--- config.mk ---
export PLATFORM = asap7
export DESIGN_NAME = alu_arbiter_flat
export DESIGN_NICKNAME = d
export VERILOG_FILES = /design/src/rtl/alu_arbiter_if.sv /design/src/rtl/alu_arbiter.sv /design/src/flat_wrapper.sv
export SDC_FILE = /design/constraint.sdc
export NUM_CORES = 1
export LEC_CHECK = 0
export BUFFER_PORTS_ARGS = -buffer_cell BUFx2_ASAP7_75t_R
export CELL_PAD_IN_SITES_DETAIL_PLACEMENT = 1
export CELL_PAD_IN_SITES_GLOBAL_PLACEMENT = 2
export CORE_ASPECT_RATIO = 0.75
export CORE_MARGIN = 1
export CORE_UTILIZATION = 29
export CORNER = WC
export CTS_CLUSTER_DIAMETER = 20
export CTS_CLUSTER_SIZE = 12
export DETAILED_ROUTE_END_ITERATION = 12
export MAX_ROUTING_LAYER = M5
export PLACE_DENSITY_LB_ADDON = 0.1
export SETUP_SLACK_MARGIN = 2.0
export SYNTH_ARGS = -nofsm -noshare
export SYNTH_HDL_FRONTEND = slang
export SYNTH_SLANG_ARGS = --single-unit
--- constraint.sdc ---
# times in ps, capacitances in fF
create_clock -name clk -period 505 [get_ports clk]
set_clock_uncertainty 15 [all_clocks]
set_input_delay 101 -clock clk [delete_from_list [all_inputs] [get_ports clk]]
set_output_delay 101 -clock clk [all_outputs]
set_load 2 [all_outputs]
--- src/rtl/alu_arbiter_if.sv ---
// alu_arbiter_if: bundles the two requester channels, the response channel
// and the ALU-side control/operand/result signals of alu_arbiter.
//   slave  : view used by alu_arbiter (requests/resp_ready/alu_exec_out in)
//   master : view used by the requesters, response sink and external ALU
interface alu_arbiter_if;
  logic        req0_valid, req1_valid;
  logic        req0_ready, req1_ready;
  logic [3:0]  req0_op,    req1_op;
  logic [31:0] req0_a,     req0_b;
  logic [31:0] req1_a,     req1_b;
  logic        resp_valid, resp_ready;
  logic        resp_id,    resp_err;
  logic [31:0] resp_data;
  logic [31:0] alu_srcA,   alu_srcB;
  logic        alu_sel_a,  alu_sel_comp;
  logic [1:0]  alu_sel_s,  alu_sel_l, alu_sel_exec_out;
  logic [31:0] alu_exec_out;

  modport slave (
    input  req0_valid, req1_valid, req0_op, req1_op,
           req0_a, req0_b, req1_a, req1_b, resp_ready, alu_exec_out,
    output req0_ready, req1_ready, resp_valid, resp_id, resp_err, resp_data,
           alu_srcA, alu_srcB, alu_sel_a, alu_sel_comp,
           alu_sel_s, alu_sel_l, alu_sel_exec_out
  );

  modport master (
    output req0_valid, req1_valid, req0_op, req1_op,
           req0_a, req0_b, req1_a, req1_b, resp_ready, alu_exec_out,
    input  req0_ready, req1_ready, resp_valid, resp_id, resp_err, resp_data,
           alu_srcA, alu_srcB, alu_sel_a, alu_sel_comp,
           alu_sel_s, alu_sel_l, alu_sel_exec_out
  );
endinterface

--- src/rtl/alu_arbiter.sv ---
// alu_arbiter: arbitrates two requesters onto one external ALU.
// One operation at a time: IDLE (accept) -> EXEC (ALU evaluates the captured
// operands) -> RESP (hold result until resp_ready).
//   clk  : clock, rising edge
//   rst  : synchronous active-high reset
//   bus  : alu_arbiter_if.slave -- requests, response, ALU side
// RR_EN = 1 round-robin on ties, 0 fixed priority to requester 0.
module alu_arbiter #(
  parameter bit RR_EN = 1'b1
) (
  input  logic         clk,
  input  logic         rst,
  alu_arbiter_if.slave bus
);

  typedef enum logic [1:0] {IDLE, EXEC, RESP} state_e;

  state_e      state_q, state_d;
  logic        last_q;               // index of the last accepted requester
  logic        id_q;
  logic [3:0]  op_q;
  logic [31:0] a_q, b_q;
  logic [31:0] data_q;
  logic        rid_q, err_q;

  logic        grant, accept, hs;
  logic        rdy0, rdy1;
  logic        sel_a, sel_comp, illegal;
  logic [1:0]  sel_s, sel_l, sel_x;

  // Tie goes to the requester that did not win last time (RR) or to 0.
  always_comb begin
    if (bus.req0_valid && bus.req1_valid)
      grant = RR_EN ? ~last_q : 1'b0;
    else
      grant = bus.req1_valid;
  end

  assign hs = (state_q == RESP) && bus.resp_ready;

  always_comb begin
    state_d = state_q;
    rdy0    = 1'b0;
    rdy1    = 1'b0;
    case (state_q)
      IDLE: begin
        // ready is gated by rst so nothing looks accepted during reset
        rdy0 = !rst && bus.req0_valid && !grant;
        rdy1 = !rst && bus.req1_valid &&  grant;
        if (rdy0 || rdy1) state_d = EXEC;
      end
      EXEC:    state_d = RESP;
      RESP:    if (hs) state_d = IDLE;
      default: state_d = IDLE;
    endcase
  end

  assign accept = rdy0 | rdy1;

  // Decode of the captured opcode; unused fields stay 0.
  always_comb begin
    sel_a    = 1'b0;
    sel_comp = 1'b0;
    sel_s    = 2'b00;
    sel_l    = 2'b00;
    sel_x    = 2'b00;
    illegal  = 1'b0;
    case (op_q)
      4'b0000: sel_x = 2'b00;                                        // ADD
      4'b1000: sel_a = 1'b1;                                         // SUB
      4'b0010: begin sel_a = 1'b1; sel_comp = 1'b1; sel_x = 2'b01; end // SLT
      4'b0011: begin sel_a = 1'b1; sel_x = 2'b01; end                // SLTU
      4'b0100: sel_x = 2'b10;                                        // XOR
      4'b0110: begin sel_l = 2'b01; sel_x = 2'b10; end               // OR
      4'b0111: begin sel_l = 2'b10; sel_x = 2'b10; end               // AND
      4'b0001: sel_x = 2'b11;                                        // SLL
      4'b0101: begin sel_s = 2'b10; sel_x = 2'b11; end               // SRL
      4'b1101: begin sel_s = 2'b11; sel_x = 2'b11; end               // SRA
      default: illegal = 1'b1;
    endcase
  end

  always_ff @(posedge clk) begin
    if (rst) begin
      state_q <= IDLE;
      last_q  <= 1'b1;
      id_q    <= 1'b0;
      op_q    <= 4'd0;
      a_q     <= 32'd0;
      b_q     <= 32'd0;
      data_q  <= 32'd0;
      rid_q   <= 1'b0;
      err_q   <= 1'b0;
    end else begin
      state_q <= state_d;
      if (accept) begin
        last_q <= grant;
        id_q   <= grant;
        op_q   <= grant ? bus.req1_op : bus.req0_op;
        a_q    <= grant ? bus.req1_a  : bus.req0_a;
        b_q    <= grant ? bus.req1_b  : bus.req0_b;
      end
      if (state_q == EXEC) begin
        data_q <= illegal ? 32'd0 : bus.alu_exec_out;
        rid_q  <= id_q;
        err_q  <= illegal;
      end
    end
  end

  assign bus.req0_ready       = rdy0;
  assign bus.req1_ready       = rdy1;
  assign bus.resp_valid       = (state_q == RESP);
  assign bus.resp_id          = rid_q;
  assign bus.resp_err         = err_q;
  assign bus.resp_data        = data_q;
  assign bus.alu_srcA         = a_q;
  assign bus.alu_srcB         = b_q;
  assign bus.alu_sel_a        = sel_a;
  assign bus.alu_sel_comp     = sel_comp;
  assign bus.alu_sel_s        = sel_s;
  assign bus.alu_sel_l        = sel_l;
  assign bus.alu_sel_exec_out = sel_x;

endmodule

--- src/flat_wrapper.sv ---
// flat-port wrapper written by rule: the top's interface ports become plain ports
module alu_arbiter_flat 
#(
  parameter bit RR_EN = 1'b1
)
  (clk, rst, bus_req0_valid, bus_req1_valid, bus_req0_op, bus_req1_op, bus_req0_a, bus_req0_b, bus_req1_a, bus_req1_b, bus_resp_ready, bus_alu_exec_out, bus_req0_ready, bus_req1_ready, bus_resp_valid, bus_resp_id, bus_resp_err, bus_resp_data, bus_alu_srcA, bus_alu_srcB, bus_alu_sel_a, bus_alu_sel_comp, bus_alu_sel_s, bus_alu_sel_l, bus_alu_sel_exec_out);
  alu_arbiter_if bus_i ();
  input  logic clk;
  input  logic rst;
  input wire logic [$bits(bus_i.req0_valid)-1:0] bus_req0_valid;
  input wire logic [$bits(bus_i.req1_valid)-1:0] bus_req1_valid;
  input wire logic [$bits(bus_i.req0_op)-1:0] bus_req0_op;
  input wire logic [$bits(bus_i.req1_op)-1:0] bus_req1_op;
  input wire logic [$bits(bus_i.req0_a)-1:0] bus_req0_a;
  input wire logic [$bits(bus_i.req0_b)-1:0] bus_req0_b;
  input wire logic [$bits(bus_i.req1_a)-1:0] bus_req1_a;
  input wire logic [$bits(bus_i.req1_b)-1:0] bus_req1_b;
  input wire logic [$bits(bus_i.resp_ready)-1:0] bus_resp_ready;
  input wire logic [$bits(bus_i.alu_exec_out)-1:0] bus_alu_exec_out;
  output wire logic [$bits(bus_i.req0_ready)-1:0] bus_req0_ready;
  output wire logic [$bits(bus_i.req1_ready)-1:0] bus_req1_ready;
  output wire logic [$bits(bus_i.resp_valid)-1:0] bus_resp_valid;
  output wire logic [$bits(bus_i.resp_id)-1:0] bus_resp_id;
  output wire logic [$bits(bus_i.resp_err)-1:0] bus_resp_err;
  output wire logic [$bits(bus_i.resp_data)-1:0] bus_resp_data;
  output wire logic [$bits(bus_i.alu_srcA)-1:0] bus_alu_srcA;
  output wire logic [$bits(bus_i.alu_srcB)-1:0] bus_alu_srcB;
  output wire logic [$bits(bus_i.alu_sel_a)-1:0] bus_alu_sel_a;
  output wire logic [$bits(bus_i.alu_sel_comp)-1:0] bus_alu_sel_comp;
  output wire logic [$bits(bus_i.alu_sel_s)-1:0] bus_alu_sel_s;
  output wire logic [$bits(bus_i.alu_sel_l)-1:0] bus_alu_sel_l;
  output wire logic [$bits(bus_i.alu_sel_exec_out)-1:0] bus_alu_sel_exec_out;
  assign bus_i.req0_valid = bus_req0_valid;
  assign bus_i.req1_valid = bus_req1_valid;
  assign bus_i.req0_op = bus_req0_op;
  assign bus_i.req1_op = bus_req1_op;
  assign bus_i.req0_a = bus_req0_a;
  assign bus_i.req0_b = bus_req0_b;
  assign bus_i.req1_a = bus_req1_a;
  assign bus_i.req1_b = bus_req1_b;
  assign bus_i.resp_ready = bus_resp_ready;
  assign bus_i.alu_exec_out = bus_alu_exec_out;
  assign bus_req0_ready = bus_i.req0_ready;
  assign bus_req1_ready = bus_i.req1_ready;
  assign bus_resp_valid = bus_i.resp_valid;
  assign bus_resp_id = bus_i.resp_id;
  assign bus_resp_err = bus_i.resp_err;
  assign bus_resp_data = bus_i.resp_data;
  assign bus_alu_srcA = bus_i.alu_srcA;
  assign bus_alu_srcB = bus_i.alu_srcB;
  assign bus_alu_sel_a = bus_i.alu_sel_a;
  assign bus_alu_sel_comp = bus_i.alu_sel_comp;
  assign bus_alu_sel_s = bus_i.alu_sel_s;
  assign bus_alu_sel_l = bus_i.alu_sel_l;
  assign bus_alu_sel_exec_out = bus_i.alu_sel_exec_out;
  alu_arbiter #(.RR_EN(RR_EN)) u_core (.clk(clk), .rst(rst), .bus(bus_i));
endmodule
After elaboration in Yosys (flattened, before gate mapping)
Index checks and enable logic that the tools add are counted.

Bitwise operators: 2. Reduce and logical (&&, ||, !) cells: 17. Equal/unequal tests: 13. Mux-type cells: 16.

Operators by type and width (count): $mux 32 (3); $eq 4x3->1 const B (4); $pmux 2 s3 (2); $reduce_or 10->1 (1); $reduce_or 3->1 (3); $eq 4x2->1 const B (2); $eq 4x4->1 const B (2); $pmux 2 s2 (2); $logic_and 1x1->1 (6); $mux 1 (6); $eq 4x1->1 const B (1); $logic_not 4->1 (1); $mux 2 (2); $mux 4 (1); $ne 2x1->1 const B (2); $eq 2x1->1 const B (1); $eq 2x2->1 const B (1); $logic_not 1->1 (2); $logic_not 2->1 (1); $reduce_and 2->1 (1); $reduce_or 2->1 (1); $logic_or 1x1->1 (1); $not 1->1 (1); $or 1x1->1 (1).

Input port bits: 173. Logic and storage cells: 57. Bits in registers: 106.

Longest topological paths before layout
Gate-level depths: netlist (run 1).

Word-level depth: 7. Gate-level depth with buffers: 8. Depth with buffers taken out: 4.

Worst setup path after synthesis (run 1)
No wires, ideal clock.

Path type: input to output. Start point: input bus_req1_valid. End point: output bus_req0_ready. Stages: 5. Setup slack: 83.8 ps. Data arrival time: 305.2 ps. Data required time: 389.0 ps. Path through: BUFx6f -> OAI21x1 -> BUFx2 -> BUFx2 -> AND3x1.

Longest elaborated chain between the ends: 5.

RTL lines: start, declared (line flat_wrapper.sv:11) `input wire logic [$bits(bus_i.req1_valid)-1:0] bus_req1_valid;`; $logic_and 1x1->1 (line alu_arbiter.sv:33) `if (bus.req0_valid && bus.req1_valid)`; $mux 1 * (line alu_arbiter.sv:33); $logic_not 1->1 * (line alu_arbiter.sv:48) `rdy0 = !rst && bus.req0_valid && !grant;`; $logic_and 1x1->1 * (line alu_arbiter.sv:48); $mux 1 * (line alu_arbiter.sv:45) `case (state_q)`; end, declared (line flat_wrapper.sv:20) `output wire logic [$bits(bus_i.req0_ready)-1:0] bus_req0_ready;`.

Every way passes the cells marked *; elsewhere a longest branch is shown, timed or not.

Final worst setup path (run 1)
Start point: register u_core.op_q[2]. End point: output bus_alu_sel_exec_out[1].

Longest elaborated chain between the ends: 3.

RTL lines: start, declared (line alu_arbiter.sv:21) `logic [3:0] op_q;`; start signal, assigned (line alu_arbiter.sv:99) `op_q <= grant ? bus.req1_op : bus.req0_op;`; $eq 4x3->1 (tied with other cells) (line alu_arbiter.sv:68) `case (op_q)`; $reduce_or 3->1 (no source line) / $reduce_or 2->1 (equally long branches); $pmux 2 s3 * (line alu_arbiter.sv:68); end, declared (line flat_wrapper.sv:32) `output wire logic [$bits(bus_i.alu_sel_exec_out)-1:0] bus_alu_sel_exec_out;`.

Marked as above.

==> results of run 1 <==
## final cells by class
type | count | area, µm² | share of cell area
multi-input cells | 372 | 37.8 | 0.373
flip-flops and latches | 106 | 31.0 | 0.305
repair buffers | 304 | 22.7 | 0.223
inverters | 110 | 4.88 | 0.0481
well taps | 110 | 3.21 | 0.0316
clock buffers | 10 | 1.12 | 0.0111
clock inverters | 6 | 0.787 | 0.00776
## sequential cells by signal (all words and copies together), names as in the netlist
| name | cells |
|---|---|
| u_core.bus.alu_srcA | 32 |
| u_core.bus.alu_srcB | 32 |
| u_core.bus.resp_data | 32 |
| u_core.op_q | 4 |
| u_core.state_q | 2 |
| u_core.bus.resp_err | 1 |
| u_core.bus.resp_id | 1 |
| u_core.id_q | 1 |
| u_core.last_q | 1 |
## cell families (layout without fill, tap and decap cells)
logic type | after synthesis | after routing | synth area share
and+or+nand+nor | 90 | 90 | 0.0903
AOI/OAI and AO/OA | 281 | 281 | 0.340
DFF | 106 | 106 | 0.353
xor gates and xnor gates | 1 | 1 | 0.00200
buffers and inverters | 280 | 430 | 0.215
## tightest hold or removal path, cell delays in order
cell and delay [ps]:
BUFx2_ASAP7_75t_R 20, OR3x1_ASAP7_75t_R 24, AOI21x1_ASAP7_75t_R 13
## per-layer routing
| metal | up-vias | GRT usage |
|---|---|---|
| M4 | 209 | 0.0351 |
| M7 | - | - |
| M3 | 464 | 0.140 |
| M6 | 0 | - |
| M1 | 2754 | - |
| M2 | 3646 | 0.184 |
| M5 | 0 | 0.0408 |
## timing repair
item,4_1_cts,5_1_grt
pin swaps,0,0
setup buffers,3,2
hold buffers,1,0
gates cloned,0,0
resized for setup,2,2
endpoints found under the setup margin,3,2
hold endpoints to repair,2,0
## report_power, final
group	internal, mW	leakage (nW)	switching [mW]
logic	0.0833	948	0.0737
registers	0.223	294	0.0111
clock network	0.0378	28.8	0.0712
## stage by stage
step | setup WS [ps] | cell area, µm² | std cells
after floorplan | 83.8 | 87.5 | 758
after global placement | 44.1 | 99.1 | 996
after detailed placement | 43.1 | 99.1 | 996
after CTS | 9.14 | 101 | 1016
after global routing | 3.30 | 102 | 1018
final | 21.9 | 102 | 1018
## cells in the mapped netlist, drive strengths merged
cell type / instances
AND3: 7
AND2: 5
AO21: 104
AND4: 1
AO221: 2
XNOR2: 1
INV: 110
OR3: 2
NOR2: 2
OAI21: 1
OA211: 168
DFFHQN: 106
AO32: 1
BUF: 170
AOI21: 3
NAND2: 71
OR4: 1
OA21: 2
OR2: 1
## how the worst max path moves through the flow
| stage | from | endpoint | slack, ps | cells past startpoint |
|---|---|---|---|---|
| detailed placement | bus_req1_valid | u_core.bus.alu_srcB[2] | 43 | 5 |
| CTS | u_core.op_q[3] | bus_alu_sel_a | 9 | 5 |
| global placement | bus_req1_valid | u_core.bus.alu_srcB[2] | 44 | 5 |
| finish | u_core.op_q[2] | bus_alu_sel_exec_out[1] | 22 | 4 |
| global route | u_core.op_q[2] | bus_alu_sel_exec_out[1] | 3 | 4 |
| floorplan | bus_req1_valid | bus_req0_ready | 84 | 5 |
==> flow_results.xml, run 1 <==
<?xml version="1.0" encoding="UTF-8"?>
<metrics>
  <group name="grt">
    <metric name="grt_pass1_vias" unit="">7038</metric>
    <metric name="grt_overflow" unit="">0</metric>
    <metric name="groute.usage.overall" unit="">0.105</metric>
    <metric name="grt_start_max_net_pins" unit="">72</metric>
    <metric name="grt_first_pass_wirelength" unit="µm">3820</metric>
  </group>
  <group name="floorplan">
    <metric name="die_h" unit="µm">17.0</metric>
    <metric name="floorplan.initialDensity" unit="">0.294</metric>
    <metric name="chipWidth" unit="µm">22.1</metric>
    <metric name="die-area" unit="µm²">376</metric>
    <metric name="num_rows" unit="">55</metric>
    <metric name="core-area" unit="µm²">298</metric>
    <metric name="num_io_pins" unit="">282</metric>
  </group>
  <group name="synthesis">
    <metric name="synthTopCellsByArea" unit="">DFFHQNx1_ASAP7_75t_R, OA211x2_ASAP7_75t_R, AO21x1_ASAP7_75t_R</metric>
    <metric name="yosys_register_bits" unit="">106</metric>
    <metric name="ys_seq_area_frac" unit="">0.353</metric>
    <metric name="post_synth.cell_area_avg" unit="µm²">0.115</metric>
    <metric name="yosys_warnings" unit="">1</metric>
    <metric name="syn_area" unit="µm²">87.5</metric>
    <metric name="synth_top_area_cell" unit="">DFFHQNx1_ASAP7_75t_R</metric>
    <metric name="post-synth-top-area-fraction" unit="">0.353</metric>
    <metric name="synthCells" unit="">758</metric>
    <metric name="postSynthNetCount" unit="">931</metric>
    <metric name="synth_cell_type_count" unit="">23</metric>
  </group>
  <group name="drt">
    <metric name="detail_route.first_pass.iterations" unit="">4</metric>
    <metric name="amount_of_wire_on_m4_after_detailed_routing" unit="µm">250</metric>
    <metric name="wl_m2" unit="µm">1030</metric>
    <metric name="detail_route.wirelength" unit="µm">2530</metric>
    <metric name="detailroute.wirelength.m3" unit="µm">1040</metric>
    <metric name="top_layer" unit="">M5</metric>
    <metric name="vias" unit="">7073</metric>
    <metric name="vias_per_instance" unit="">6.95</metric>
    <metric name="first_iter_violations" unit="">180</metric>
    <metric name="drt.antenna.violating_nets" unit="">0</metric>
    <metric name="routedWlPerCell" unit="µm">2.49</metric>
    <metric name="drc" unit="">0</metric>
  </group>
  <group name="cells_and_area">
    <metric name="layout_cell_share_with_drive_strength_beyond_1" unit="">0.556</metric>
    <metric name="layout.filler_cells" unit="">1858</metric>
    <metric name="top_library_cells_by_usage_in_the_layout_fill_and_taps_aside" unit="">BUFx2_ASAP7_75t_R, OA211x2_ASAP7_75t_R, INVx1_ASAP7_75t_R, AO21x1_ASAP7_75t_R, DFFHQNx1_ASAP7_75t_R</metric>
    <metric name="final_net_count" unit="">1076</metric>
    <metric name="final_core_util" unit="">0.341</metric>
    <metric name="syn2layout_area_growth" unit="%">16.0</metric>
    <metric name="ant_cells" unit="">0</metric>
    <metric name="mostFrequentLayoutCell" unit="">BUFx2_ASAP7_75t_R</metric>
  </group>
  <group name="sta">
    <metric name="finalMaxSlewViolations" unit="">0</metric>
    <metric name="fin_crit_share" unit="">0.957</metric>
    <metric name="worst_hold_slack" unit="ps">14.3</metric>
    <metric name="grt_setup_unrepaired" unit="">no</metric>
    <metric name="max-slew-margin-rel" unit="">0.190</metric>
    <metric name="totalNegativeSetupSlack" unit="ps">0</metric>
    <metric name="finalWorstPathRequiredPeriod" unit="ps">483</metric>
    <metric name="max_freq" unit="MHz">2070</metric>
    <metric name="report.final.hold_viol_count" unit="">0</metric>
    <metric name="worstMarginPinSlew" unit="ps">259</metric>
    <metric name="finalSetupViolations" unit="">0</metric>
  </group>
  <group name="placed_design">
    <metric name="port-buffer-count" unit="">281</metric>
    <metric name="place_hpwl" unit="µm">1890</metric>
    <metric name="gpl.final_weighted_congestion" unit="">0.611</metric>
  </group>
  <group name="clock_tree">
    <metric name="cts_made_buffers" unit="">9</metric>
    <metric name="tritoncts_sinks" unit="">106</metric>
    <metric name="worstSkewPairLatency" unit="ps">101</metric>
    <metric name="max-clock-path-buffers" unit="">2</metric>
    <metric name="clkTransAtPathRegs" unit="ps">49</metric>
    <metric name="clock_tree.htree_level_count" unit="">3</metric>
    <metric name="cts_root_buffer" unit="">BUFx4_ASAP7_75t_R</metric>
    <metric name="tritoncts_clock_tree" unit="">built</metric>
  </group>
  <group name="min_path">
    <metric name="hold_end" unit="">u_core.state_q[1]</metric>
    <metric name="worst_hold_path_type" unit="">input pin to register</metric>
    <metric name="hold_path_startpoint" unit="">bus_resp_ready</metric>
    <metric name="worst_hold_path.num_cells" unit="">3</metric>
  </group>
  <group name="worst_setup_path">
    <metric name="critical_path.startpoint_type" unit="">register</metric>
    <metric name="worstReg2RegStart" unit="">u_core.last_q</metric>
    <metric name="worst-endpoint-required" unit="ps">389</metric>
    <metric name="r2r.worst_path.cells" unit="">4</metric>
    <metric name="reg2reg_slack" unit="ps">66</metric>
    <metric name="setup.worst_path.end_class" unit="">primary output</metric>
    <metric name="critical_path_fanout_max" unit="">5</metric>
    <metric name="critPathArrivalTime" unit="ps">367</metric>
    <metric name="critical_path.reg2reg.endpoint" unit="">u_core.op_q[0]</metric>
    <metric name="cp_cell_sequence" unit="">INVx1 &gt; AND3x1 &gt; OA21x2 &gt; BUFx2</metric>
    <metric name="setup.worst_path.class" unit="">register to primary output</metric>
    <metric name="critPathSlowestCell" unit="">DFFHQNx2_ASAP7_75t_R</metric>
    <metric name="critPathBufInv" unit="">2</metric>
    <metric name="critical-path-top-delay-family" unit="">flip-flops</metric>
    <metric name="critical_path.max_stage_delay" unit="ps">118</metric>
  </group>
  <group name="power">
    <metric name="power.ir.vdd_worst" unit="µV">1250</metric>
    <metric name="p_leak" unit="nW">1270</metric>
    <metric name="power_per_cell_area" unit="nW/µm²">4940</metric>
    <metric name="power" unit="µW">501</metric>
  </group>
  <group name="status">
    <metric name="run_status" unit="">finished clean</metric>
  </group>
  <group name="run">
    <metric name="timing.max_cap.violations" unit="">0</metric>
  </group>
</metrics>
(Power assumes the default switching activity.)
==> inputs of run 2 (changes only) <==
- ABC_AREA: not set -> 1
- CORE_UTILIZATION: 29 -> 30
==> run 2 against run 1 <==
Net effect:
- sequential share of layout area down 5.8 points
- wire length up 14%
- global-route usage up 0.52 points
- combinational power up 9%
==> flow_results.xml, run 2 <==
<?xml version="1.0" encoding="UTF-8"?>
<metrics>
  <group name="sta">
    <metric name="grt_setup_unrepaired" unit="">yes</metric>
    <metric name="report.final.hold_viol_count" unit="">0</metric>
    <metric name="finalWorstPathRequiredPeriod" unit="ps">482</metric>
    <metric name="max-slew-margin-rel" unit="">0.176</metric>
    <metric name="totalNegativeSetupSlack" unit="ps">0</metric>
    <metric name="max_freq" unit="MHz">2080</metric>
    <metric name="worst_hold_slack" unit="ps">30.2</metric>
    <metric name="worstMarginPinSlew" unit="ps">264</metric>
    <metric name="fin_crit_share" unit="">0.954</metric>
    <metric name="finalMaxSlewViolations" unit="">0</metric>
    <metric name="finalSetupViolations" unit="">0</metric>
  </group>
  <group name="power">
    <metric name="power" unit="µW">513</metric>
    <metric name="share_comb_of_total_power" unit="">0.336</metric>
    <metric name="cellInternalPower" unit="µW">335</metric>
    <metric name="p_leak" unit="nW">1480</metric>
    <metric name="switching_share_of_total_power" unit="">0.344</metric>
    <metric name="power.ir.vdd_worst" unit="µV">1220</metric>
    <metric name="p_sw" unit="µW">177</metric>
    <metric name="power_per_cell_area" unit="nW/µm²">4110</metric>
    <metric name="power.share.clock" unit="">0.231</metric>
    <metric name="power.sequential.fraction" unit="">0.433</metric>
  </group>
  <group name="drt">
    <metric name="wl_m2" unit="µm">1240</metric>
    <metric name="amount_of_wire_on_m4_after_detailed_routing" unit="µm">279</metric>
    <metric name="drc" unit="">0</metric>
    <metric name="vias" unit="">8213</metric>
    <metric name="detailroute.wirelength.m3" unit="µm">1230</metric>
    <metric name="first_iter_violations" unit="">69</metric>
    <metric name="vias_per_instance" unit="">6.28</metric>
    <metric name="detail_route.wirelength" unit="µm">2900</metric>
    <metric name="drt.antenna.violating_nets" unit="">0</metric>
    <metric name="detail_route.first_pass.iterations" unit="">4</metric>
    <metric name="routedWlPerCell" unit="µm">2.22</metric>
  </group>
  <group name="floorplan">
    <metric name="die_h" unit="µm">18.0</metric>
    <metric name="chipWidth" unit="µm">23.3</metric>
    <metric name="die-area" unit="µm²">418</metric>
    <metric name="num_rows" unit="">58</metric>
    <metric name="floorplan.initialDensity" unit="">0.306</metric>
    <metric name="core-area" unit="µm²">332</metric>
    <metric name="num_io_pins" unit="">282</metric>
  </group>
  <group name="min_path">
    <metric name="worst_hold_path_type" unit="">input pin to register</metric>
  </group>
  <group name="synthesis">
    <metric name="post_synth_most_frequent_cells" unit="">INVx1_ASAP7_75t_R, OAI21x1_ASAP7_75t_R, AOI21x1_ASAP7_75t_R</metric>
    <metric name="synth_cell_type_count" unit="">24</metric>
    <metric name="post_synth.cell_area_avg" unit="µm²">0.109</metric>
    <metric name="synthArstFlopShare" unit="">0</metric>
    <metric name="syn_area" unit="µm²">102</metric>
    <metric name="synthTopCellsByArea" unit="">DFFHQNx1_ASAP7_75t_R, OAI21x1_ASAP7_75t_R, AOI21x1_ASAP7_75t_R</metric>
    <metric name="synthCells" unit="">932</metric>
    <metric name="postSynthNetCount" unit="">1105</metric>
    <metric name="yosys_warnings" unit="">1</metric>
    <metric name="ys_seq_area_frac" unit="">0.304</metric>
    <metric name="yosys.cell_count.top_type" unit="">INVx1_ASAP7_75t_R</metric>
    <metric name="synth_top_area_cell" unit="">DFFHQNx1_ASAP7_75t_R</metric>
    <metric name="yosys_register_bits" unit="">106</metric>
    <metric name="synthFlopType" unit="">DFFHQNx1_ASAP7_75t_R</metric>
    <metric name="post-synth-top-area-fraction" unit="">0.304</metric>
  </group>
  <group name="clock_tree">
    <metric name="cts_root_buffer" unit="">BUFx4_ASAP7_75t_R</metric>
    <metric name="tritoncts_clock_tree" unit="">built</metric>
    <metric name="clock_tree.htree_level_count" unit="">3</metric>
    <metric name="max-clock-path-buffers" unit="">2</metric>
    <metric name="worstSkewPairLatency" unit="ps">102</metric>
    <metric name="cts_made_buffers" unit="">9</metric>
    <metric name="cts_hold_buffers" unit="">0</metric>
    <metric name="tritoncts_sinks" unit="">106</metric>
    <metric name="clkTransAtPathRegs" unit="ps">50</metric>
  </group>
  <group name="worst_setup_path">
    <metric name="critPathArrivalTime" unit="ps">366</metric>
    <metric name="worst-endpoint-required" unit="ps">389</metric>
    <metric name="critPathSlowestCell" unit="">DFFHQNx2_ASAP7_75t_R</metric>
    <metric name="cp_cell_sequence" unit="">BUFx3 &gt; AND2x2 &gt; BUFx2</metric>
    <metric name="critical_path.startpoint_type" unit="">register</metric>
    <metric name="critical_path.max_stage_delay" unit="ps">115</metric>
    <metric name="reg2reg_slack" unit="ps">87</metric>
    <metric name="setup.worst_path.end_class" unit="">primary output</metric>
    <metric name="setup.worst_path.class" unit="">register to primary output</metric>
    <metric name="critical_path_fanout_max" unit="">21</metric>
  </group>
  <group name="grt">
    <metric name="grt_overflow" unit="">0</metric>
    <metric name="grt_first_pass_wirelength" unit="µm">4430</metric>
    <metric name="grt_start_max_net_pins" unit="">69</metric>
    <metric name="groute.usage.overall" unit="">0.110</metric>
    <metric name="grt_pass1_vias" unit="">8076</metric>
  </group>
  <group name="status">
    <metric name="run_status" unit="">finished clean</metric>
  </group>
  <group name="placed_design">
    <metric name="gpl.final_weighted_congestion" unit="">0.568</metric>
    <metric name="port-buffer-count" unit="">281</metric>
    <metric name="placement_cell_area" unit="µm²">122</metric>
    <metric name="place_hpwl" unit="µm">2140</metric>
  </group>
  <group name="cells_and_area">
    <metric name="ant_cells" unit="">0</metric>
    <metric name="layout_cell_share_with_drive_strength_beyond_1" unit="">0.323</metric>
    <metric name="finalInstanceArea" unit="µm²">125</metric>
    <metric name="final_net_count" unit="">1360</metric>
    <metric name="layout.filler_cells" unit="">2238</metric>
    <metric name="final_core_util" unit="">0.376</metric>
    <metric name="top_library_cells_by_usage_in_the_layout_fill_and_taps_aside" unit="">BUFx2_ASAP7_75t_R, INVx1_ASAP7_75t_R, OAI21x1_ASAP7_75t_R, AOI21x1_ASAP7_75t_R, DFFHQNx1_ASAP7_75t_R</metric>
    <metric name="syn2layout_area_growth" unit="%">22.7</metric>
    <metric name="mostFrequentLayoutCell" unit="">BUFx2_ASAP7_75t_R</metric>
  </group>
  <group name="run">
    <metric name="timing.max_cap.violations" unit="">0</metric>
  </group>
</metrics>
==> run 2: cell types whose count changed in the layout (fill, tap and decap cells not counted), moves of 8 or more <==
| cell | delta |
|---|---|
| AO21x1_ASAP7_75t_R | -102 |
| AOI21x1_ASAP7_75t_R | +136 |
| BUFx5_ASAP7_75t_R | +8 |
| INVx1_ASAP7_75t_R | +138 |
| NAND2x1_ASAP7_75t_R | -35 |
| NOR2x1_ASAP7_75t_R | +102 |
| OA211x2_ASAP7_75t_R | -168 |
| OA21x2_ASAP7_75t_R | +31 |
| OAI21x1_ASAP7_75t_R | +140 |
| OR3x1_ASAP7_75t_R | +30 |
==> run 2: final cells by class <==
type                       count  area [µm²]  area share
inverter                     250        11.1      0.0886
clock inverter                 3       0.219     0.00175
sequential                   106        30.9       0.248
timing repair buffer         314        24.0       0.192
multi-input combinational    506        53.7       0.430
tap                          116        3.38      0.0271
clock buffer                  13        1.66      0.0133
==> run 2: layer usage <==
metal,share of wire,global-route usage,vias up
M7,0,-,-
M6,0,-,0
M5,0.053,0.0278,0
M4,0.096,0.0411,185
M3,0.42,0.150,405
M2,0.43,0.199,4279
M1,-,-,3344
==> run 2: worst max-delay path: cells and delay by family (launching register included) <==
kind | cells | cell delay [ps]
flops | 1 | 115
buf+inv | 2 | 99
simple gates | 1 | 49
==> run 2: final timing paths <==
kind	depth (start not counted)	from	end
worst max-delay path	3	u_core.state_q[0]	bus_resp_valid
worst min-delay path	2	rst	u_core.op_q[0]
worst max register to register	6	u_core.op_q[1]	u_core.bus.resp_data[7]
worst min register to register	3	u_core.bus.alu_srcA[29]	u_core.bus.alu_srcA[29]
==> run 2: cells by family (layout without fill, tap and decap cells) <==
kind of cell | count (synthesis) | count (layout) | share of synthesized area
buf+inv | 320 | 580 | 0.169
compound gates | 315 | 315 | 0.356
flops | 106 | 106 | 0.304
fa+ha+maj | 1 | 1 | 0.00129
simple gates | 190 | 190 | 0.170
==> run 2: power by group through the flow <==
stage | clock, mW | sequential [mW] | combinational (mW)
after detailed placement | 0 | 0.231 | 0.173
after CTS | 0.122 | 0.222 | 0.175
after global routing | 0.128 | 0.223 | 0.184
final | 0.119 | 0.222 | 0.172
after global placement | 0 | 0.231 | 0.173
after floorplan | 0 | 0.230 | 0.127
==> run 2: per-stage QoR <==
stage | cells | worst slack [ps]
after floorplan | 932 | 105
after global placement | 1286 | 75.9
after detailed placement | 1286 | 70.1
after CTS | 1306 | 5.16
after global routing | 1308 | 1.90
final | 1308 | 23.3
==> run 2: what timing repair did <==
item / CTS / global route
gates resized for setup: 6 / 5
endpoints found under the hold margin: 0 / 0
setup buffers: 4 / 2
pin swaps: 1 / 2
endpoints found under the setup margin: 5 / 5
